This design was run with a modified .lib file in place of the original IHP SG13G2 PDK's. Gate delays, capacitances and power were changed (see the excerpt below), so these are not the results of the original IHP SG13G2. The PDK's .lef, .gds and wire RC files are unchanged.

### config.mk
export PLATFORM = ihp-sg13g2
export DESIGN_NAME = load_store_unit_flat
export DESIGN_NICKNAME = d
export VERILOG_FILES = /design/src/rtl/load_store_unit_if.sv /design/src/rtl/load_store_unit.sv /design/src/flat_wrapper.sv
export SDC_FILE = /design/constraint.sdc
export NUM_CORES = 1
export LEC_CHECK = 0
export BUFFER_PORTS_ARGS = -buffer_cell sg13g2_buf_4
export CELL_PAD_IN_SITES_DETAIL_PLACEMENT = 1
export CELL_PAD_IN_SITES_GLOBAL_PLACEMENT = 1
export CORE_MARGIN = 20
export CORE_UTILIZATION = 35
export CTS_CLUSTER_SIZE = 6
export DETAILED_ROUTE_END_ITERATION = 6
export LIB_FILES = /design/modified/sg13g2_stdcell_typ_1p20V_25C.lib
export PLACE_DENSITY = 0.71
export SLEW_MARGIN = 5
export SYNTH_ARGS = -nofsm -noshare
export SYNTH_HDL_FRONTEND = slang
export SYNTH_SLANG_ARGS = --single-unit
### constraint.sdc
create_clock -name clk -period 3.7 [get_ports clk]
set_input_delay 0.74 -clock clk [delete_from_list [all_inputs] [get_ports clk]]
set_output_delay 0.74 -clock clk [all_outputs]
set_load 0.02 [all_outputs]
### src/rtl/load_store_unit_if.sv
// Bundle of the execute request, data-memory and register-file write signals
// that the load/store unit connects to.
interface load_store_unit_if;
    logic        req_valid;
    logic        req_ready;
    logic        req_we;
    logic [2:0]  req_funct3;
    logic [31:0] req_addr;
    logic [31:0] req_wdata;
    logic [4:0]  req_rd;

    logic        mem_valid;
    logic        mem_ready;
    logic [31:0] mem_addr;
    logic        mem_we;
    logic [3:0]  mem_be;
    logic [31:0] mem_wdata;
    logic        mem_rvalid;
    logic [31:0] mem_rdata;

    logic        we3;
    logic [4:0]  a3;
    logic [31:0] wd3;
    logic        fault;

    modport slave (
        input  req_valid, req_we, req_funct3, req_addr, req_wdata, req_rd,
        input  mem_ready, mem_rvalid, mem_rdata,
        output req_ready, mem_valid, mem_addr, mem_we, mem_be, mem_wdata,
        output we3, a3, wd3, fault
    );

    modport master (
        output req_valid, req_we, req_funct3, req_addr, req_wdata, req_rd,
        output mem_ready, mem_rvalid, mem_rdata,
        input  req_ready, mem_valid, mem_addr, mem_we, mem_be, mem_wdata,
        input  we3, a3, wd3, fault
    );
endinterface

### src/rtl/load_store_unit.sv
// RV32I memory-access stage: one load/store in flight, lane steering for stores,
// alignment and sign/zero extension for loads, register-file write port.
//
// state  | meaning
// IDLE   | ready for a request from execute
// REQ    | memory request presented, waiting for mem_ready
// WAIT   | load issued, waiting for mem_rvalid
// WB     | one-cycle register-file write of the extended load data
// FLT    | one-cycle fault pulse for an illegal access
module load_store_unit (
    input  logic clk,
    input  logic rst_n,
    load_store_unit_if.slave bus
);
    localparam logic [2:0] S_IDLE = 3'd0;
    localparam logic [2:0] S_REQ  = 3'd1;
    localparam logic [2:0] S_WAIT = 3'd2;
    localparam logic [2:0] S_WB   = 3'd3;
    localparam logic [2:0] S_FLT  = 3'd4;

    logic [2:0]  state;
    logic        we_q;
    logic [2:0]  funct3_q;
    logic [1:0]  off_q;
    logic [4:0]  rd_q;

    logic        accept;
    logic        funct3_ok;
    logic        misaligned;
    logic        illegal;
    logic [3:0]  be_next;
    logic [31:0] wdata_next;
    logic [7:0]  byte_sel;
    logic [15:0] half_sel;
    logic [31:0] load_data;

    assign bus.req_ready = rst_n && (state == S_IDLE);
    assign accept        = bus.req_valid && bus.req_ready;

    always_comb begin
        funct3_ok = 1'b0;
        case (bus.req_funct3)
            3'b000, 3'b001, 3'b010: funct3_ok = 1'b1;
            3'b100, 3'b101:         funct3_ok = !bus.req_we;
            default:                funct3_ok = 1'b0;
        endcase
        misaligned = ((bus.req_funct3[1:0] == 2'b01) && bus.req_addr[0]) ||
                     ((bus.req_funct3[1:0] == 2'b10) && (bus.req_addr[1:0] != 2'b00));
        illegal = !funct3_ok || misaligned;
    end

    // Store lanes: data is replicated so the byte enables alone select the lane.
    always_comb begin
        be_next    = 4'b1111;
        wdata_next = bus.req_wdata;
        case (bus.req_funct3[1:0])
            2'b00: begin
                be_next    = 4'b0001 << bus.req_addr[1:0];
                wdata_next = {4{bus.req_wdata[7:0]}};
            end
            2'b01: begin
                be_next    = 4'b0011 << bus.req_addr[1:0];
                wdata_next = {2{bus.req_wdata[15:0]}};
            end
            default: begin
                be_next    = 4'b1111;
                wdata_next = bus.req_wdata;
            end
        endcase
    end

    always_comb begin
        byte_sel  = bus.mem_rdata[{off_q, 3'b000} +: 8];
        half_sel  = bus.mem_rdata[{off_q[1], 4'b0000} +: 16];
        load_data = bus.mem_rdata;
        case (funct3_q)
            3'b000:  load_data = {{24{byte_sel[7]}}, byte_sel};
            3'b001:  load_data = {{16{half_sel[15]}}, half_sel};
            3'b100:  load_data = {24'h0, byte_sel};
            3'b101:  load_data = {16'h0, half_sel};
            default: load_data = bus.mem_rdata;
        endcase
    end

    always_ff @(posedge clk) begin
        if (!rst_n) begin
            state         <= S_IDLE;
            we_q          <= 1'b0;
            funct3_q      <= 3'b000;
            off_q         <= 2'b00;
            rd_q          <= 5'd0;
            bus.mem_valid <= 1'b0;
            bus.mem_we    <= 1'b0;
            bus.mem_be    <= 4'b0000;
            bus.mem_addr  <= 32'h0;
            bus.mem_wdata <= 32'h0;
            bus.we3       <= 1'b0;
            bus.a3        <= 5'd0;
            bus.wd3       <= 32'h0;
            bus.fault     <= 1'b0;
        end else begin
            bus.we3   <= 1'b0;
            bus.fault <= 1'b0;
            case (state)
                S_IDLE: begin
                    if (accept) begin
                        we_q     <= bus.req_we;
                        funct3_q <= bus.req_funct3;
                        off_q    <= bus.req_addr[1:0];
                        rd_q     <= bus.req_rd;
                        if (illegal) begin
                            state     <= S_FLT;
                            bus.fault <= 1'b1;
                        end else begin
                            state         <= S_REQ;
                            bus.mem_valid <= 1'b1;
                            bus.mem_we    <= bus.req_we;
                            bus.mem_addr  <= {bus.req_addr[31:2], 2'b00};
                            bus.mem_be    <= bus.req_we ? be_next : 4'b1111;
                            bus.mem_wdata <= wdata_next;
                        end
                    end
                end
                S_REQ: begin
                    if (bus.mem_ready) begin
                        bus.mem_valid <= 1'b0;
                        state         <= we_q ? S_IDLE : S_WAIT;
                    end
                end
                S_WAIT: begin
                    if (bus.mem_rvalid) begin
                        state   <= S_WB;
                        bus.we3 <= (rd_q != 5'd0);
                        bus.a3  <= rd_q;
                        bus.wd3 <= load_data;
                    end
                end
                S_WB:    state <= S_IDLE;
                S_FLT:   state <= S_IDLE;
                default: state <= S_IDLE;
            endcase
        end
    end
endmodule
### src/flat_wrapper.sv
// flat-port wrapper written by rule: the top's interface ports become plain ports
module load_store_unit_flat 
  (clk, rst_n, bus_req_valid, bus_req_we, bus_req_funct3, bus_req_addr, bus_req_wdata, bus_req_rd, bus_mem_ready, bus_mem_rvalid, bus_mem_rdata, bus_req_ready, bus_mem_valid, bus_mem_addr, bus_mem_we, bus_mem_be, bus_mem_wdata, bus_we3, bus_a3, bus_wd3, bus_fault);
  load_store_unit_if bus_i ();
  input  logic clk;
  input  logic rst_n;
  input wire logic [$bits(bus_i.req_valid)-1:0] bus_req_valid;
  input wire logic [$bits(bus_i.req_we)-1:0] bus_req_we;
  input wire logic [$bits(bus_i.req_funct3)-1:0] bus_req_funct3;
  input wire logic [$bits(bus_i.req_addr)-1:0] bus_req_addr;
  input wire logic [$bits(bus_i.req_wdata)-1:0] bus_req_wdata;
  input wire logic [$bits(bus_i.req_rd)-1:0] bus_req_rd;
  input wire logic [$bits(bus_i.mem_ready)-1:0] bus_mem_ready;
  input wire logic [$bits(bus_i.mem_rvalid)-1:0] bus_mem_rvalid;
  input wire logic [$bits(bus_i.mem_rdata)-1:0] bus_mem_rdata;
  output wire logic [$bits(bus_i.req_ready)-1:0] bus_req_ready;
  output wire logic [$bits(bus_i.mem_valid)-1:0] bus_mem_valid;
  output wire logic [$bits(bus_i.mem_addr)-1:0] bus_mem_addr;
  output wire logic [$bits(bus_i.mem_we)-1:0] bus_mem_we;
  output wire logic [$bits(bus_i.mem_be)-1:0] bus_mem_be;
  output wire logic [$bits(bus_i.mem_wdata)-1:0] bus_mem_wdata;
  output wire logic [$bits(bus_i.we3)-1:0] bus_we3;
  output wire logic [$bits(bus_i.a3)-1:0] bus_a3;
  output wire logic [$bits(bus_i.wd3)-1:0] bus_wd3;
  output wire logic [$bits(bus_i.fault)-1:0] bus_fault;
  assign bus_i.req_valid = bus_req_valid;
  assign bus_i.req_we = bus_req_we;
  assign bus_i.req_funct3 = bus_req_funct3;
  assign bus_i.req_addr = bus_req_addr;
  assign bus_i.req_wdata = bus_req_wdata;
  assign bus_i.req_rd = bus_req_rd;
  assign bus_i.mem_ready = bus_mem_ready;
  assign bus_i.mem_rvalid = bus_mem_rvalid;
  assign bus_i.mem_rdata = bus_mem_rdata;
  assign bus_req_ready = bus_i.req_ready;
  assign bus_mem_valid = bus_i.mem_valid;
  assign bus_mem_addr = bus_i.mem_addr;
  assign bus_mem_we = bus_i.mem_we;
  assign bus_mem_be = bus_i.mem_be;
  assign bus_mem_wdata = bus_i.mem_wdata;
  assign bus_we3 = bus_i.we3;
  assign bus_a3 = bus_i.a3;
  assign bus_wd3 = bus_i.wd3;
  assign bus_fault = bus_i.fault;
  load_store_unit u_core (.clk(clk), .rst_n(rst_n), .bus(bus_i));
endmodule
### ihp-sg13g2_excerpts/config.mk
# Some lines of ihp-sg13g2/config.mk
# The design's config.mk overrides what is set with ?=.
export DONT_USE_CELLS += \
sg13g2_lgcp_1 \
sg13g2_sighold \
sg13g2_slgcp_1 \
sg13g2_dfrbp_2
export IO_PLACER_V ?= Metal2
export IO_PLACER_H ?= Metal3
export MIN_ROUTING_LAYER    ?= Metal2
export MAX_ROUTING_LAYER    ?= Metal5
### ihp-sg13g2_excerpts/tech.lef
# Some lines of ihp-sg13g2/lef/sg13g2_tech.lef
LAYER Metal2
  TYPE ROUTING ;
  DIRECTION VERTICAL ;
  PITCH 0.48 ;
  WIDTH 0.20 ;
END Metal2
LAYER Metal3
  TYPE ROUTING ;
  DIRECTION HORIZONTAL ;
  PITCH 0.42 ;
  WIDTH 0.20 ;
END Metal3
LAYER Metal4
  TYPE ROUTING ;
  DIRECTION VERTICAL ;
  PITCH 0.48 ;
  WIDTH 0.20 ;
END Metal4
LAYER Metal5
  TYPE ROUTING ;
  DIRECTION HORIZONTAL ;
  PITCH 0.42 ;
  WIDTH 0.20 ;
END Metal5
# Some lines of ihp-sg13g2/lef/sg13g2_stdcell.lef
SITE CoreSite
  CLASS CORE ;
  SIZE 0.48 BY 3.78 ;
END CoreSite
### ihp-sg13g2_excerpts/setRC.tcl
# Some lines of ihp-sg13g2/setRC.tcl
# kohm/um and pF/um, for estimates until the routed wires are extracted.
set_layer_rc -layer Metal2 -resistance 2.53519E-03 -capacitance 1.69121E-04
set_layer_rc -layer Metal3 -resistance 1.54329E-03 -capacitance 1.82832E-04
set_layer_rc -layer Metal4 -resistance 6.31424E-04 -capacitance 1.66454E-04
set_layer_rc -layer Metal5 -resistance 6.84051E-04 -capacitance 8.57431E-05
set_wire_rc -signal -resistance 2.07259E-03 -capacitance 1.73072E-04
set_wire_rc -clock -resistance 2.48603E-03 -capacitance 1.44812E-04
### ihp-sg13g2_excerpts/modified/cells.lib
/* modified .lib: these are not the original PDK's values */
/* An excerpt, not the whole library; the values are the modified ones that the flow read. Cells:
   for some kinds of gate, the type with the most instances after synthesis of the first run. Some
   cells of the worst setup path after synthesis of the first run are included. Delay tables are
   given for some arcs of that path, cut to the rows and columns near its slews and loads. Further
   tables are examples, with their first few index points only. Everything else is left out. */
/* /design/modified/sg13g2_stdcell_typ_1p20V_25C.lib (modified) */
library (sg13g2_stdcell_typ_1p20V_25C) {
  delay_model : table_lookup;
  capacitive_load_unit (1,pf);
  leakage_power_unit : "1pW";
  time_unit : "1ns";
  voltage_unit : "1V";
  nom_voltage : 1.2;
  power_lut_template (POWER_7x7ds1) {
    variable_1 : input_transition_time;
    variable_2 : total_output_net_capacitance;
  }
  lu_table_template (TIMING_DELAY_7x7ds1) {
    variable_1 : input_net_transition;
    variable_2 : total_output_net_capacitance;
  }
  power_lut_template (passive_POWER_7x1ds1) {
    variable_1 : input_transition_time;
  }
  cell (sg13g2_a21oi_1) {
    area : 9.072;
    cell_leakage_power : 226.664;
    pin (Y) {
      direction : "output";
      function : "!((A1*A2)+B1)";
      timing () {
        related_pin : "A1";
        timing_sense : negative_unate;
        timing_type : combinational;
        cell_rise (TIMING_DELAY_7x7ds1) {
          index_1 ("0.0186, 0.0966, 0.174");
          index_2 ("0.001, 0.0234");
          values ( \
            "0.0492557, 0.187638", \
            "0.0762802, 0.22172", \
            "0.0910734, 0.250375" \
          );
        }
      }
    }
    pin (A1) {
      direction : "input";
      capacitance : 0.00277281;
      rise_capacitance : 0.00274705;
      fall_capacitance : 0.00279857;
    }
    pin (A2) {
      direction : "input";
      capacitance : 0.00280553;
      rise_capacitance : 0.00284815;
      fall_capacitance : 0.00276291;
    }
    pin (B1) {
      direction : "input";
      capacitance : 0.00264803;
      rise_capacitance : 0.0027129;
      fall_capacitance : 0.00258317;
    }
  }
  cell (sg13g2_and2_1) {
    area : 9.072;
    cell_leakage_power : 136.234;
    pin (X) {
      direction : "output";
      function : "(A*B)";
      timing () {
        related_pin : "A";
        timing_sense : positive_unate;
        timing_type : combinational;
        cell_rise (TIMING_DELAY_7x7ds1) {
          index_1 ("0.0186, 0.0966");
          index_2 ("0.001, 0.0234, 0.039");
          values ( \
            "0.0629826, 0.128328, 0.169846", \
            "0.0935628, 0.159833, 0.201278" \
          );
        }
      }
    }
    pin (A) {
      direction : "input";
      capacitance : 0.00185607;
      rise_capacitance : 0.00185739;
      fall_capacitance : 0.00185474;
    }
    pin (B) {
      direction : "input";
      capacitance : 0.00185137;
      rise_capacitance : 0.00189033;
      fall_capacitance : 0.0018124;
    }
  }
  cell (sg13g2_buf_1) {
    area : 7.2576;
    cell_leakage_power : 129.071;
    pin (X) {
      direction : "output";
      function : "A";
    }
    pin (A) {
      direction : "input";
      capacitance : 0.00210495;
      rise_capacitance : 0.00213224;
      fall_capacitance : 0.00207767;
    }
  }
  cell (sg13g2_buf_2) {
    area : 9.072;
    pin (X) {
      direction : "output";
      function : "A";
      timing () {
        related_pin : "A";
        timing_sense : positive_unate;
        timing_type : combinational;
        cell_rise (TIMING_DELAY_7x7ds1) {
          index_1 ("0.0186, 0.0966, 0.174");
          index_2 ("0.001, 0.0468");
          values ( \
            "0.067282, 0.151442", \
            "0.11221, 0.197668", \
            "0.14128, 0.228515" \
          );
        }
      }
    }
    pin (A) {
      direction : "input";
      capacitance : 0.00243591;
      rise_capacitance : 0.00247659;
      fall_capacitance : 0.00239523;
    }
  }
  cell (sg13g2_buf_8) {
    area : 23.5872;
    pin (X) {
      direction : "output";
      function : "A";
      timing () {
        related_pin : "A";
        timing_sense : positive_unate;
        timing_type : combinational;
        cell_rise (TIMING_DELAY_7x7ds1) {
          index_1 ("0.0186, 0.0966");
          index_2 ("0.001, 0.1872, 0.312");
          values ( \
            "0.0670445, 0.154453, 0.207094", \
            "0.112414, 0.201234, 0.253696" \
          );
        }
      }
    }
    pin (A) {
      direction : "input";
      capacitance : 0.00796618;
      rise_capacitance : 0.00809923;
      fall_capacitance : 0.00783313;
    }
  }
  cell (sg13g2_dfrbpq_1) {
    area : 48.9888;
    cell_leakage_power : 633.04;
    pin (Q) {
      direction : "output";
      function : "IQ";
      timing () {
        related_pin : "CLK";
        timing_sense : non_unate;
        timing_type : rising_edge;
        cell_rise (TIMING_DELAY_7x7ds1) {
          index_1 ("0.0186, 0.0966, 0.174");
          index_2 ("0.001, 0.0234, 0.039");
          values ( \
            "0.186011, 0.263652, 0.315198", \
            "0.230721, 0.309045, 0.360729", \
            "0.261267, 0.339448, 0.391118" \
          );
        }
      }
    }
    pin (CLK) {
      direction : "input";
      capacitance : 0.00290816;
      rise_capacitance : 0.00311782;
      fall_capacitance : 0.00266357;
      internal_power () {
        rise_power (passive_POWER_7x1ds1) {
          index_1 ("0.0186, 0.0966");
          values ( \
            "0.00894791, 0.00863501" \
          );
        }
      }
    }
    pin (D) {
      direction : "input";
      capacitance : 0.0014906;
      rise_capacitance : 0.00148001;
      fall_capacitance : 0.00150121;
    }
    pin (RESET_B) {
      direction : "input";
      capacitance : 0.00534099;
      rise_capacitance : 0.00535142;
      fall_capacitance : 0.0053323;
    }
    ff (IQ,IQN) {
      clear : "RESET_B'";
      clocked_on : "CLK";
      next_state : "D";
    }
  }
  cell (sg13g2_inv_1) {
    area : 5.4432;
    cell_leakage_power : 114.036;
    pin (Y) {
      direction : "output";
      function : "!(A)";
      timing () {
        related_pin : "A";
        timing_sense : negative_unate;
        timing_type : combinational;
        cell_fall (TIMING_DELAY_7x7ds1) {
          index_1 ("0.0186, 0.0966, 0.174");
          index_2 ("0.001, 0.0234");
          values ( \
            "0.0290303, 0.105336", \
            "0.0579389, 0.172061", \
            "0.0735939, 0.221767" \
          );
        }
      }
    }
    pin (A) {
      direction : "input";
      capacitance : 0.00252336;
      rise_capacitance : 0.0025689;
      fall_capacitance : 0.00247782;
    }
  }
  cell (sg13g2_mux2_1) {
    area : 18.144;
    cell_leakage_power : 396.606;
    pin (X) {
      direction : "output";
      function : "(!S*A0)+(S*A1)";
      timing () {
        related_pin : "A0";
        timing_sense : positive_unate;
        timing_type : combinational;
        cell_rise (TIMING_DELAY_7x7ds1) {
          index_1 ("0.0186, 0.0966");
          index_2 ("0.001, 0.0234, 0.039");
          values ( \
            "0.118977, 0.225328, 0.292176", \
            "0.172459, 0.279311, 0.346305" \
          );
        }
      }
    }
    pin (A0) {
      direction : "input";
      capacitance : 0.00233566;
      rise_capacitance : 0.00237133;
      fall_capacitance : 0.00229999;
    }
    pin (A1) {
      direction : "input";
      capacitance : 0.00242307;
      rise_capacitance : 0.0024586;
      fall_capacitance : 0.00238755;
    }
    pin (S) {
      direction : "input";
      capacitance : 0.00424226;
      rise_capacitance : 0.00428114;
      fall_capacitance : 0.00420339;
    }
  }
  cell (sg13g2_nand2_1) {
    area : 7.2576;
    cell_leakage_power : 140.555;
    pin (Y) {
      direction : "output";
      function : "!(A*B)";
      timing () {
        related_pin : "A";
        timing_sense : negative_unate;
        timing_type : combinational;
        cell_rise (TIMING_DELAY_7x7ds1) {
          index_1 ("0.0186, 0.0966");
          index_2 ("0.001, 0.0234");
          values ( \
            "0.0254442, 0.0972835", \
            "0.0489503, 0.145055" \
          );
        }
      }
      internal_power () {
        related_pin : "B";
        rise_power (POWER_7x7ds1) {
          index_1 ("0.0186, 0.0966");
          index_2 ("0.001, 0.0234");
          values ( \
            "0.00237851, 0.00255841", \
            "0.00219249, 0.00239242" \
          );
        }
      }
    }
    pin (A) {
      direction : "input";
      capacitance : 0.00285707;
      rise_capacitance : 0.00289836;
      fall_capacitance : 0.00281578;
    }
    pin (B) {
      direction : "input";
      capacitance : 0.00294834;
      rise_capacitance : 0.00306507;
      fall_capacitance : 0.0028316;
    }
  }
  cell (sg13g2_nor2b_1) {
    area : 9.072;
    cell_leakage_power : 195.387;
    pin (Y) {
      direction : "output";
      function : "!(A+!B_N)";
    }
    pin (A) {
      direction : "input";
      capacitance : 0.00210491;
      rise_capacitance : 0.00215811;
      fall_capacitance : 0.0020517;
    }
    pin (B_N) {
      direction : "input";
      capacitance : 0.00163147;
      rise_capacitance : 0.00165321;
      fall_capacitance : 0.00160973;
    }
  }
  cell (sg13g2_nor4_1) {
    area : 10.8864;
    pin (Y) {
      direction : "output";
      function : "!(A+B+C+D)";
      timing () {
        related_pin : "D";
        timing_sense : negative_unate;
        timing_type : combinational;
        cell_rise (TIMING_DELAY_7x7ds1) {
          index_1 ("0.0966, 0.174, 0.3294");
          index_2 ("0.001, 0.0234, 0.039");
          values ( \
            "0.089996, 0.34419, 0.5174", \
            "0.107853, 0.369666, 0.542729", \
            "0.133695, 0.423878, 0.598036" \
          );
        }
      }
    }
    pin (A) {
      direction : "input";
      capacitance : 0.00215046;
      rise_capacitance : 0.00212573;
      fall_capacitance : 0.00217518;
    }
    pin (B) {
      direction : "input";
      capacitance : 0.00216216;
      rise_capacitance : 0.00215559;
      fall_capacitance : 0.00216873;
    }
    pin (C) {
      direction : "input";
      capacitance : 0.00214008;
      rise_capacitance : 0.00215004;
      fall_capacitance : 0.00213011;
    }
    pin (D) {
      direction : "input";
      capacitance : 0.00203946;
      rise_capacitance : 0.00210561;
      fall_capacitance : 0.00197333;
    }
  }
  cell (sg13g2_o21ai_1) {
    area : 9.072;
    cell_leakage_power : 129.173;
    pin (Y) {
      direction : "output";
      function : "!((A1+A2)*B1)";
      timing () {
        related_pin : "A1";
        timing_sense : negative_unate;
        timing_type : combinational;
        cell_rise (TIMING_DELAY_7x7ds1) {
          index_1 ("0.0186, 0.0966, 0.174");
          index_2 ("0.001, 0.0234");
          values ( \
            "0.0641678, 0.214682", \
            "0.0915344, 0.245791", \
            "0.109329, 0.272414" \
          );
        }
      }
      internal_power () {
        related_pin : "B1";
        rise_power (POWER_7x7ds1) {
          index_1 ("0.0186, 0.0966, 0.174");
          index_2 ("0.001, 0.0234");
          values ( \
            "0.00162257, 0.00211461", \
            "0.00147563, 0.00188848", \
            "0.00161769, 0.00174989" \
          );
        }
      }
    }
    pin (A1) {
      direction : "input";
      capacitance : 0.00246123;
      rise_capacitance : 0.00252885;
      fall_capacitance : 0.00239361;
    }
    pin (A2) {
      direction : "input";
      capacitance : 0.00243864;
      rise_capacitance : 0.0025751;
      fall_capacitance : 0.00230217;
    }
    pin (B1) {
      direction : "input";
      capacitance : 0.00234303;
      rise_capacitance : 0.00240872;
      fall_capacitance : 0.00227734;
    }
  }
  cell (sg13g2_or2_1) {
    area : 9.072;
    cell_leakage_power : 153.959;
    pin (X) {
      direction : "output";
      function : "(A+B)";
      timing () {
        related_pin : "A";
        timing_sense : positive_unate;
        timing_type : combinational;
        cell_rise (TIMING_DELAY_7x7ds1) {
          index_1 ("0.0186, 0.0966, 0.174");
          index_2 ("0.001, 0.0234");
          values ( \
            "0.0749677, 0.162714", \
            "0.124395, 0.212837", \
            "0.156271, 0.245869" \
          );
        }
      }
    }
    pin (A) {
      direction : "input";
      capacitance : 0.0017775;
      rise_capacitance : 0.0017707;
      fall_capacitance : 0.0017843;
    }
    pin (B) {
      direction : "input";
      capacitance : 0.00165393;
      rise_capacitance : 0.00169125;
      fall_capacitance : 0.00161659;
    }
  }
  cell (sg13g2_tiehi) {
    area : 7.2576;
    cell_leakage_power : 71.4213;
    pin (L_HI) {
      direction : "output";
      function : "1";
    }
  }
}
The following results are with the modified .lib, not the original.
* After elaboration in Yosys (flattened, before gate mapping)
Index checks and enable logic that the tools add are counted.
** Storage, ports and cells
- Logic and storage cells :: 74
- Bits of input ports :: 110
- Flip-flop bits (word level) :: 121
- Output and inout port bits :: 110
** Operators by class
- Muxes and demuxes :: 16
- Shifts and indexed selects :: 4
- Reductions and logical operators :: 24
- Bitwise logic cells :: 1
- Equal/unequal tests :: 15
** Operator list (count)
- $pmux 32 s4 :: 1
- $pmux 32 s2 :: 1
- $shiftx 32x6->16 :: 1
- $shiftx 32x6->8 :: 1
- $eq 3x3->1 const B :: 4
- $mux 3 :: 4
- $reduce_and 3->1 :: 4
- $eq 3x1->1 const B :: 3
- $logic_not 3->1 :: 3
- $pmux 3 s3 :: 1
- $pmux 4 s2 :: 1
- $eq 3x2->1 const B :: 2
- $ne 2x2->1 const B :: 3
- $reduce_bool 5->1 :: 1
- $logic_and 1x1->1 :: 4
- $mux 1 :: 4
- $mux 4 :: 1
- $pmux 1 s2 :: 2
- $reduce_and 2->1 :: 2
- $reduce_and 4->1 :: 1
- $reduce_bool 2->1 :: 2
- $shl 1x2->4 const A :: 1
- $shl 2x2->4 const A :: 1
- $reduce_or 3->1 :: 1
- other kinds (9) :: 11

* Logic depth before layout (Yosys ltp)
Gate-level depths: netlist of the first run.
- Word-level depth :: 8
- Depth in mapped cells :: 9
- Depth with buffers taken out :: 4

* Least setup slack after synthesis of the first run
OpenSTA, ideal clock, no wires.
- Path type :: in2out
- From :: input port rst_n
- To :: output port bus_req_ready
- Setup slack :: 1.603 ns
- Path buffers :: 2
- Cell stages on the path :: 4
- Arrival :: 1.357 ns
- Data required time :: 2.960 ns
- Cells stage by stage :: buf_8 buf_2 inv_1 nor4_1
** Between the ends
- Cells in the longest elaborated chain, start to end :: 1
** Ends and longest elaborated chain
- start: declaration :: RTL line flat_wrapper.sv:6 : input logic rst_n;
- $logic_and 1x1->1 :: RTL line load_store_unit.sv:37 : assign bus.req_ready = rst_n && (state == S_IDLE);
- end: declaration :: RTL line flat_wrapper.sv:16 : output wire logic [$bits(bus_i.req_ready)-1:0] bus_req_ready;
Every way passes these cells.

* Final worst setup path of the first run
- From :: input port rst_n
- To :: register, netlist name u_core.bus.mem_wdata[20]
** Between the ends
- Cells in the longest elaborated chain, start to end :: 3
** Ends and longest elaborated chain
- $logic_and 1x1->1 :: RTL line load_store_unit.sv:37
- $logic_and 1x1->1 :: RTL line load_store_unit.sv:38 : assign accept = bus.req_valid && bus.req_ready;
- $reduce_and 3->1 (no line)
Several ways; a longest one is shown, not always the timed one.
A chain may end at the register's enable or synchronous reset.

* The excerpt's cells in the synthesized netlist of the first run
** Instances and area
- dfrbpq_1 :: count 121, total area 5927.6 um2
- o21ai_1 :: count 114, total area 1034.2 um2
- nand2_1 :: count 101, total area 733.0 um2
- a21oi_1 :: count 59, total area 535.2 um2
- mux2_1 :: count 35, total area 635.0 um2
- buf_1 :: count 32, total area 232.2 um2
- buf_2 :: count 21, total area 190.5 um2
- nor2b_1 :: count 14, total area 127.0 um2
- buf_8 :: count 6, total area 141.5 um2
- inv_1 :: count 6, total area 32.7 um2
- nor4_1 :: count 4, total area 43.5 um2
- and2_1 :: count 4, total area 36.3 um2
- or2_1 :: count 3, total area 27.2 um2
- tiehi :: count 1, total area 7.3 um2
- types not in the excerpt (16) :: count 139, total area 1665.3 um2
- all cells :: count 660, total area 11368.7 um2

* Slew, load and delay along the worst setup path after synthesis of the first run
OpenSTA, ideal clock, no wires.
** Launch
- Path type :: in2out
- Input arrival :: 0.7400 ns
** Arcs
- buf_8 :: pins A -> X, transitions rise -> rise, input slew 0.0000 ns, load capacitance 0.0108 pF, cell delay 0.0608 ns
- buf_2 :: pins A -> X, transitions rise -> rise, input slew 0.0218 ns, load capacitance 0.0218 pF, cell delay 0.1073 ns
- inv_1 :: pins A -> Y, transitions rise -> fall, input slew 0.0665 ns, load capacitance 0.0215 pF, cell delay 0.1378 ns
- nor4_1 :: pins D -> Y, transitions fall -> rise, input slew 0.1140 ns, load capacitance 0.0200 pF, cell delay 0.3111 ns
** At the end point
- Arrival :: 1.3571 ns
- Data required time :: 2.9600 ns
- Setup slack :: 1.6029 ns

The following results are with the modified .lib, not the original.
==> results summary, run 1 <==
Across the VDD grid, the largest voltage drop is roughly 2.6 mV. STA classifies the critical path endpoint as a register. Of the synthesized area, sequential elements account for 0.521. Setup violations remaining at the end of the flow were counted as 0. The layout overhead on the synthesized area came out at 46.8%.

The later-pin clock latency in the skew report came out at between 400 and 500 ps. The area of the mapped netlist is about 11000 µm². The overall power consumption is about 0.0037 W.

The data arrival time of the critical path is 2390 ps. The number of input and output port buffers inserted is 217. Measured on the finished design, the core utilization comes to 0.533. The kind of critical path is in2reg. The final global-route overflow total came out at 0. Measured against its own limit, the worst slew margin works out to 0.772. The final critical-path required period is approximately 2100 ps. The analysis attributes to cell leakage a power of 1180 nW. Counting the buffers created by CTS gives 49. Buffers added to address setup during post-CTS repair amount to 0.

The portion of total power attributed to the clock network came out at 0.493. The total number of vias is roughly 5800. The starting density of the core is 0.363. Across every metal layer, demand over resource in global routing totals 0.0890. The net switching power of the design is roughly 0.00072 W.

The mean area per synthesized cell came out at between 15 and 20 µm². The run finished, with violations left. No sink is reached through more buffers than the 3 on the longest clock path. The final cycle utilization of the critical path is 0.570.

STA classifies the critical path startpoint as a primary input. The final layout contains routed wiring with a total length of 31900 µm. The number of nets in the layout came out at 1170. The count of inserted antenna diode cells came out at 0. The hold buffer count at CTS is 0. The dominant synthesized flop cell is sg13g2_dfrbpq_1. The number of standard cells after synthesis is 660. Timing analysis after detailed placement gives a worst setup slack of around 1200 ps. The commonest cells after synthesis are sg13g2_dfrbpq_1 (121), sg13g2_o21ai_1 (114), sg13g2_nand2_1 (101). The area of the die came out at between 40000 and 50000 µm². The largest net degree at the start of global routing came out at 17. The initial antenna violation count is 0. The first-pass iteration count of the detailed router is 4.

The detail-routed net length per standard cell is between 20 and 30 µm. The remaining antenna violation count after routing is 0. The placeable core region is 31300 µm². The via count normalized by instance count came out at around 5.4.

The number of pins with negative max-slew slack in the final report is 0. The filler cells instantiated in the layout total about 2100. The routability congestion estimate came out at 0.588. TritonCTS built the clock tree.

Yosys attributes the largest share of cell area to sg13g2_dfrbpq_1 (52%), sg13g2_o21ai_1 (9.1%), sg13g2_nand2_1 (6.4%). The top achievable clock speed came out at approximately 0.47 GHz. The first-pass GRT wire length is 48000 µm. The root buffer cell chosen for the clock tree is sg13g2_buf_8. The number of max-cap violations is 0. Row generation in the floorplan step produced 46 rows. The share of total power dissipated in sequential elements is 0.413. In the post-route analysis, the smallest setup slack over all paths is around 1600 ps. CTS built an H-tree with a depth of 5. The count of inserted tapcells is 0. Of all cell types, the one taking the most synthesized area is sg13g2_dfrbpq_1.

The number of warnings reported in the yosys synthesis log came out at 1. The layout cell share with drive strength beyond 1 is 0.260. The number of distinct library cells after synthesis is 30.

The die height is roughly 220 µm. The switching fraction of total power came out at 0.197. The count of state elements after synthesis came out at between 100 and 150. The x dimension of the die came out at approximately 220 µm.

Across the routed clock network, the largest skew measured is about 5.8 ps. The final reports fail on max-fanout violations. The number of gates given a new drive strength after cts came out at 0. The cell-internal power came out at ~0.0029 W.

For the worst setup path, the data required time is 3980 ps. The boundary pin count is 220. The dominant cell by count in the synthesized netlist is sg13g2_dfrbpq_1. For the pin with the worst max-slew slack, the measured transition is between 500 and 600 ps. The number of clock sinks came out at about 120. The clock-pin slew on the worst setup and hold paths is ~30 ps. The power per standard cell area came out at between 200 and 250 nW/µm². The largest driver fanout on the critical path came out at 8. The share of synthesized area in the top cell type comes to 0.521. The number of max-fanout violations in the final report is 1. The combinational power share came out at 0.094. The number of global-route vias before repair is 6506. The number of remaining DRC errors came out at 0. The path class of the tightest hold or removal check is reg2reg. Adding up every negative setup slack in the final design gives 0 ps. The hold violation count in the final report is 0.

Setup repair after global routing left no endpoint under its margin. The violation count after the first detailed-routing iteration is roughly 270. The half-perimeter wire length after placement is 25800 µm.
[through the flow]
stage / std cells / instance area (µm²) / hold WS, ps
5_1_grt: 1065 / 16700 / 353
3_3_place_gp: 1009 / 15100 / 323
2_1_floorplan: 781 / 12200 / 305
6_report: 1065 / 16700 / 326
4_1_cts: 1065 / 16700 / 330
3_5_place_dp: 1009 / 15100 / 319
[metal layers]
layer   routed length [µm]  global-route usage  share of wire
Metal3               15400               0.150           0.48
Metal5                   0                   0              0
Metal2               16000               0.212           0.50
Metal4                 488                   0          0.015
[logic make-up (layout without fill, tap and decap cells)]
logic type,count (synthesis),count (layout),share of synthesized area
and+or+nand+nor,218,218,0.162
AOI/OAI and AO/OA,209,209,0.178
DFF,121,121,0.521
buffers and inverters,75,359,0.0816
muxes,35,35,0.0559
other,2,123,0.00128
[cells in the final DEF, fill, tap and decap left out, types with 5 or more instances in the layout]
master / Yosys / final
sg13g2_a21o_1: 17 / 17
sg13g2_a21oi_1: 59 / 59
sg13g2_a221oi_1: 10 / 10
sg13g2_a22oi_1: 9 / 9
sg13g2_buf_1: 32 / 80
sg13g2_buf_16: 6 / 16
sg13g2_buf_4: 4 / 224
sg13g2_buf_8: 6 / 33
sg13g2_dfrbpq_1: 121 / 121
sg13g2_inv_1: 6 / 6
sg13g2_mux2_1: 35 / 35
sg13g2_nand2_1: 101 / 101
sg13g2_nand3_1: 59 / 59
sg13g2_nand4_1: 11 / 11
sg13g2_nor2_1: 8 / 8
sg13g2_nor2b_1: 14 / 14
sg13g2_nor3_1: 5 / 5
sg13g2_o21ai_1: 114 / 114
sg13g2_tiehi: 1 / 121
[area by class of cell]
type	count	area (µm²)	share of cell area
multi-input cells	462	4500	0.270
tie cells	123	893	0.0535
inverters	6	32.7	0.00196
flip-flops and latches	121	5930	0.355
clock buffers	56	1610	0.0962
repair buffers	297	3730	0.224
[registers in the layout, summed over array words and instances, names as in the netlist]
signal	cells
u_core.bus.a3	5
u_core.bus.fault	1
u_core.bus.mem_addr	30
u_core.bus.mem_be	4
u_core.bus.mem_valid	1
u_core.bus.mem_wdata	32
u_core.bus.mem_we	1
u_core.bus.wd3	32
u_core.bus.we3	1
u_core.funct3_q	3
u_core.off_q	2
u_core.rd_q	5
u_core.state	3
u_core.we_q	1
[power by group through the flow]
stage	logic, W	clock network [W]	registers, W
floorplan	0.000172	0	0.00154
global placement	0.000342	0	0.00153
detailed placement	0.000345	0	0.00153
CTS	0.000346	0.00183	0.00152
global route	0.000381	0.00191	0.00152
finish	0.000344	0.00181	0.00152
[final timing paths]
check                       startpoint                        to  slack [ps]  cells past startpoint
setup / recovery                 rst_n  u_core.bus.mem_wdata[20]        1590                     10
hold / removal    u_core.bus.mem_be[0]      u_core.bus.mem_be[0]         330                      2
setup reg to reg       u_core.state[0]  u_core.bus.mem_wdata[20]        1690                      9
hold reg to reg   u_core.bus.mem_be[0]      u_core.bus.mem_be[0]         330                      2
[worst max-delay path, cell delays in order]
cell and delay (ps):
sg13g2_buf_4 100, sg13g2_nor2b_2 110, sg13g2_and3_2 150, sg13g2_buf_1 180
sg13g2_buf_1 190, sg13g2_buf_1 210, sg13g2_buf_1 260, sg13g2_buf_1 250
sg13g2_nand3_1 140, sg13g2_o21ai_1 70
(Power assumes the default switching activity.)
==> inputs of run 2 (changes only) <==
- PLACE_DENSITY: 0.71 -> 0.74
- clock period: 3.7 -> 1.9 ns (I/O delays scaled with it)
The following results are with the modified .lib, not the original.
==> run 2 against run 1 <==
Effect of this change: the flow still finishes with violations (max-fanout violations); global-route usage fell by 0.062 points; largest power group unchanged; first-iteration DRC count down 17%; highest routed layer unchanged; critical endpoint is now bus_req_ready; utilization increased by 0.23 points; power up 95%.
==> results summary, run 2 (synthesized netlist as in run 1, its figures left out) <==
The final global-route overflow total is 0 (unchanged). The number of max-fanout violations in the final report came to 1 (unchanged). The later-pin clock latency in the skew report is 440 ps (about the same).

The first-pass iteration count of the detailed router is 4 (unchanged). The critical path is of the reg2out type. The die height is 220 µm (unchanged). The placeable core region came out at 31300 µm² (unchanged).

The number of buffers inserted during clock tree synthesis was 49 (unchanged). The largest net degree at the start of global routing came to 17 (unchanged). The final setup skew is 5.38 ps (-0.371 ps). The number of nets in the layout is 1178 (+0.68%). The number of failing setup endpoints in the final timing report came to 0 (unchanged). The commonest non-fill, non-tap cell in the layout is sg13g2_buf_4. The total negative slack for setup checks came out at 0 ps (unchanged). The layout cell share with drive strength beyond 1 is 0.266 (+0.00552). The checks that failed: max-fanout violations. The largest registers in the layout are u_core.bus.mem_wdata (32), u_core.bus.wd3 (32), u_core.bus.mem_addr (30). The top achievable clock speed came out at between 0.6 and 0.7 GHz. The flow ran to the end, but the final reports show violations.

The number of gates given a new drive strength after cts came to 0 (unchanged). The starting density of the core is 0.363 (unchanged). The slew at the pin closest to its max-slew limit came out at 422 ps (-150 ps). The maximum ir drop on the vdd rail is 5.43 mV (+110%). The total leakage power came out at 1170 nW (-0.42%). The number of max-cap violations came to 0 (unchanged).

The data arrival time of the critical path is 1170 ps (-1220 ps). The number of buffers between clock root and the deepest sink is 3 (unchanged). The via count normalized by instance count is 5.45 (about the same).

The largest driver fanout on the critical path came out at 8 (unchanged). The hold violation count in the final report came out at 0 (unchanged). The cell sitting at the root of the clock tree is a sg13g2_buf_8. The routed length on Metal4 is 312 µm (-36%). STA classifies the critical path endpoint as an output port.

Of the available clock period, the critical path in the final layout requires 0.817. The Metal3 wirelength from detailed routing was 15100 µm (-1.6%). The number of global-route vias before repair came out at 6530 (+0.37%).

The total cell area at the placement stage is 15200 µm² (+0.48%). The sequential standard cell area is 5930 µm² (unchanged). The first-pass GRT wire length came out at 48100 µm (+0.24%). The layout overhead on the synthesized area is 47.4%. The number of clock sinks came out at 121 (unchanged). The final routed wirelength across all metal layers came out at 31900 µm (about the same). The worst hold path belongs to the class in2reg. Setup repair after global routing left no endpoint under its margin. The clock-pin slew on the worst setup and hold paths came out at 30 ps (about the same).

The initial antenna violation count is 0 (unchanged). The worst setup slack for register-to-register paths is 440 ps (-1250 ps). The remaining antenna violation count after routing is 0 (unchanged).

The number of input and output port buffers inserted is 217 (unchanged). The required time of the critical path is 1520 ps (-2460 ps). The half-perimeter wire length after placement is 25700 µm (about the same). The number of pins with negative max-slew slack in the final report came out at 0 (unchanged). The max-slew headroom at the worst pin is 0.832 (+0.0597). The routability congestion estimate is 0.595 (+1.2%).

The library cells used most frequently in the layout, excluding fill and tap cells, are sg13g2_buf_4 (224), sg13g2_dfrbpq_1 (121), sg13g2_tiehi (121). The violation count after the first detailed-routing iteration came out at 219 (-17%). TritonCTS built the clock tree. The count of inserted antenna diode cells was 0 (unchanged). The boundary pin count is 220 (unchanged).

The x dimension of the die is 220 µm (unchanged). The detail-routed net length per standard cell came out at 29.7 µm (-0.75%). The number of remaining DRC errors was 0 (unchanged).

The Metal2 wire length is 16500 µm (+2.6%). The total number of vias is 5844 (+0.72%). The area of the die is 48500 µm² (unchanged).

The number of fillers in the final layout came out at 2074 (+0.048%). The maximum cell stage delay along the critical path is 230 ps (-30 ps). The hold buffer count at CTS came out at 0 (unchanged). The number of setup buffers added after CTS came out at 0 (unchanged). The multi-input gate area in the final layout came out at 4500 µm² (unchanged). The H-tree depth is 5 (unchanged). The cell type of the slowest stage on the worst timing path is sg13g2_dfrbpq_1. The number of rows created at floorplan came out at 46 (unchanged).

The count of inserted tapcells is 0 (unchanged). The design area came out at 16800 µm² (+0.43%). The overall fraction of global-route tracks in use came to 0.0883 (-0.000621).

Traced cell by cell, the critical path runs through buf_1 -> nor4_1 -> buf_4. The worst setup path is launched from a register. The worst path in the final design needs a cycle of 1550 ps, including I/O delays and setup.

The power per standard cell area is 426 nW/µm² (+94%).
==> run 2: cell type report <==
class                   instances  area share
repair buffers                305       0.227
tie cells                     123      0.0533
clock buffers                  56      0.0958
inverters                       6     0.00195
multi-input cells             462       0.268
flip-flops and latches        121       0.354
==> run 2: through the flow <==
| step | utilization | setup slack [ps] | instances | hold WS, ps | total power [W] |
|---|---|---|---|---|---|
| 3_5_place_dp | 0.484 | 242 | 1017 | 326 | 0.00365 |
| 2_1_floorplan | - | 523 | 781 | 305 | 0.00334 |
| 5_1_grt | 0.536 | 259 | 1073 | 83.2 | 0.00740 |
| 6_report | 0.536 | 347 | 1073 | 114 | 0.00714 |
| 3_3_place_gp | 0.484 | 287 | 1017 | 318 | 0.00364 |
| 4_1_cts | 0.536 | 309 | 1073 | 90.0 | 0.00718 |
==> run 2: final timing paths <==
path	depth (start not counted)	to	start
hold / removal	3	u_core.bus.mem_addr[14]	bus_req_addr[14]
setup reg to reg	7	u_core.bus.mem_wdata[1]	u_core.state[0]
setup / recovery	3	bus_req_ready	u_core.state[1]
hold reg to reg	2	u_core.bus.mem_be[0]	u_core.bus.mem_be[0]
==> run 2: where the power goes <==
part	switching (W)	internal, W
Combinational	0.000364	0.000308
Clock	0.000995	0.00252
Sequential	0.0000452	0.00291
Total	0.00140	0.00574
==> run 2: worst max-delay path, delay by kind of cell, from the launching register on <==
family / cells / cell delay [ps]
buf+inv: 2 / 340
flops: 1 / 230
simple gates: 1 / 160
==> run 2: metal layers <==
| layer | share of wire | global-route usage | vias up |
|---|---|---|---|
| Metal1 | - | - | 3129 |
| Metal4 | 0.0098 | 0.00155 | 0 |
| Metal2 | 0.52 | 0.209 | 2678 |
| Metal3 | 0.47 | 0.149 | 37 |
| Metal5 | 0 | 0 | - |
==> inputs of run 3 (changes only) <==
- PLACE_DENSITY: 0.74 -> 0.71
- clock period: 1.9 -> 1.56 ns (I/O delays scaled with it)
The following results are with the modified .lib, not the original.
==> run 3 against run 2 <==
Effect of this change: the run still ends with max-fanout violations unresolved; clock power up 22%; register-to-register slack worse by 330 ps; die area unchanged; combinational power increased by 28%; non-clock buffer count up 6; sequential power increased by 22%; first-iteration DRC count shrank 3.7%; critical path type is now reg2reg; critical endpoint is now u_core.bus.mem_wdata[21]; highest routed layer unchanged.
==> results summary, run 3 (synthesized netlist as in run 1, its figures left out) <==
The count of inserted antenna diode cells came out at 0 (unchanged). The clock-pin slew on the worst setup and hold paths is 30 ps (about the same). The largest registers in the layout are u_core.bus.mem_wdata (32), u_core.bus.wd3 (32), u_core.bus.mem_addr (30). The net switching power of the design came to 0.00172 W (+23%). The flow ran to the end, but the final reports show violations. The top achievable clock speed is 0.690 GHz. Leaving out fill and tap cells, the most frequent cell in the layout is sg13g2_buf_4.

The minimum setup slack after placement came out at -1.59 ps (-244 ps). The Metal3 wirelength from detailed routing came out at 15300 µm (+1.5%). The data arrival time of the critical path is 1730 ps (+560 ps). The number of gates given a new drive strength after cts came out at 0 (unchanged). The hold buffer count at CTS was 0 (unchanged). The count of inserted tapcells is 0 (unchanged). The Metal2 wire length is 17000 µm (+3.3%). The final reports fail on max-fanout violations. The final cycle utilization of the critical path is 0.929. The first-pass iteration count of the detailed router came out at 4 (unchanged). The cell-internal power came out at 0.00701 W (+22%). The via count normalized by instance count came out at 5.46 (+0.24%). The required time of the critical path came out at 1840 ps (+320 ps). The total leakage power was 1160 nW (-1.4%). In this run the worst hold path is classified as in2reg. The routed length on Metal4 came out at 523 µm (+68%). The critical path capture point type is a register. The maximum cell stage delay along the critical path came out at 220 ps (about the same). The max-slew headroom at the worst pin is 0.839 (+0.00673). The sequential standard cell area is 5930 µm² (unchanged).

The multi-input gate area in the final layout is 4510 µm² (+0.24%). The root buffer cell chosen for the clock tree is sg13g2_buf_8. The final routed wirelength across all metal layers came to 32900 µm (+3.1%). The detail-routed net length per standard cell was 30.5 µm (+2.5%). The area of the die was 48500 µm² (unchanged). The largest individual stage delay along the critical path comes from the cell sg13g2_and3_2. The number of setup buffers added after CTS came out at 0 (unchanged). The number of input and output port buffers inserted came out at 217 (unchanged). The total number of vias was 5891 (+0.80%). The sequential group share of total power came out at 0.411 (-0.002). The first-pass GRT wire length is 49300 µm (+2.5%). The routability congestion estimate is 0.588 (-1.3%). The portion of total power attributed to the clock network is 0.490 (-0.003). The largest driver fanout on the critical path is 8 (unchanged).

The final global-route overflow total is 0 (unchanged). The setup path with the least slack is of type reg2reg. The number of buffers inserted during clock tree synthesis is 49 (unchanged).

The later-pin clock latency in the skew report was 440 ps (about the same). The initial antenna violation count came out at 0 (unchanged). The final setup skew came out at 4.63 ps (-0.750 ps). The largest net degree at the start of global routing came out at 17 (unchanged). The slew at the pin closest to its max-slew limit is 405 ps (-16.9 ps). The number of max-fanout violations in the final report is 1 (unchanged). The cell family contributing the most delay on the critical path is buffers and inverters.

The design area came out at 17000 µm² (+1.4%). The number of rows created at floorplan is 46 (unchanged). STA classifies the critical path startpoint as a register.

Setup repair after global routing left no endpoint under its margin. The starting density of the core came out at 0.363 (unchanged). The number of nets in the layout is 1184 (+0.51%). The x dimension of the die was 220 µm (unchanged). The final worst slack is 111 ps (-237 ps). The remaining antenna violation count after routing is 0 (unchanged). The total cell area at the placement stage is 15400 µm² (+1.4%). The number of clock sinks is 121 (unchanged). The die height is 220 µm (unchanged).

The combinational power share came out at 0.099 (+0.005). The layout overhead on the synthesized area came out at 49.5%. The number of buffers between clock root and the deepest sink came out at 3 (unchanged).

The maximum ir drop on the vdd rail came out at 10.8 mV (+99%). The most repeated library cell on the critical path is sg13g2_buf_1. The number of global-route vias before repair came out at 6679 (+2.3%).

The final critical-path required period came out at between 1000 and 1500 ps. The violation count after the first detailed-routing iteration came out at 211 (-3.7%). The placeable core region came out at 31300 µm² (unchanged).

The number of max-cap violations is 0 (unchanged). The number of fillers in the final layout came to 2074 (unchanged). The total buffers and inverters traversed by the critical path came out at 4 (+2). The overall fraction of global-route tracks in use is 0.0912 (+0.00289). The number of pins with negative max-slew slack in the final report came to 0 (unchanged). The hold violation count in the final report is 0 (unchanged). Leaving out fill and tap cells, the most frequent cells in the layout are sg13g2_buf_4 (226), sg13g2_dfrbpq_1 (121), sg13g2_tiehi (121).

The number of remaining DRC errors came to 0 (unchanged). The boundary pin count is 220 (unchanged). The switching fraction of total power is 0.197 (+0.000355).

The clock tree from TritonCTS is built. The H-tree depth came out at 5 (unchanged). Traced cell by cell, the critical path runs through buf_1 -> nor2b_2 -> and3_2 -> buf_8 -> buf_1 -> buf_1 -> nand3_1 -> o21ai_1.

The number of failing setup endpoints in the final timing report is 0 (unchanged). The half-perimeter wire length after placement came out at 26700 µm (+3.7%). The layout cell share with drive strength beyond 1 is 0.286 (+0.0208). The power per standard cell area was 514 nW/µm² (+21%).
[run 3: final timing paths]
| check | depth (start not counted) | end | slack, ps | start |
|---|---|---|---|---|
| worst min register to register | 2 | u_core.bus.mem_be[0] | 330 | u_core.bus.mem_be[0] |
| worst max register to register | 8 | u_core.bus.mem_wdata[21] | 110 | u_core.state[2] |
| worst max-delay path | 8 | u_core.bus.mem_wdata[21] | 110 | u_core.state[2] |
| worst min-delay path | 3 | u_core.rd_q[0] | 50 | bus_req_rd[0] |
[run 3: power groups by stage]
stage,clock (W),combinational [W],sequential (W)
after floorplan,0,0.000407,0.00366
after global placement,0,0.000845,0.00362
after detailed placement,0,0.000856,0.00363
after CTS,0.00433,0.000862,0.00360
after global routing,0.00451,0.000951,0.00360
final,0.00428,0.000863,0.00359
[run 3: final cells by class]
class / count / area share
clock buffer: 56 / 0.0945
tie: 123 / 0.0525
multi-input combinational: 462 / 0.265
sequential: 121 / 0.349
inverter: 6 / 0.00192
timing repair buffer: 311 / 0.237
[run 3: stage by stage]
step           hold slack, ps  std cells  utilization  setup TNS, ps  total power [W]
6_report                 52.2       1079        0.543              0          0.00873
5_1_grt                  17.9       1079        0.543              0          0.00907
4_1_cts                  24.5       1079        0.543              0          0.00879
3_5_place_dp              320       1023        0.491          -1.59          0.00448
3_3_place_gp              317       1022        0.491              0          0.00447
2_1_floorplan             305        781            -              0          0.00407
[run 3: routing by layer]
| layer | global-route usage | vias to the layer above | part of all wire |
|---|---|---|---|
| Metal3 | 0.150 | 63 | 0.47 |
| Metal1 | - | 3138 | - |
| Metal2 | 0.221 | 2690 | 0.52 |
| Metal5 | 0 | - | 0 |
| Metal4 | 0.00174 | 0 | 0.016 |
[run 3: worst reg2reg max path, delay by kind of cell, from the launching register on]
| kind | cells | stage delay (ps) |
|---|---|---|
| flops | 1 | 210 |
| compound gates | 1 | 60 |
| buf+inv | 4 | 570 |
| simple gates | 3 | 460 |
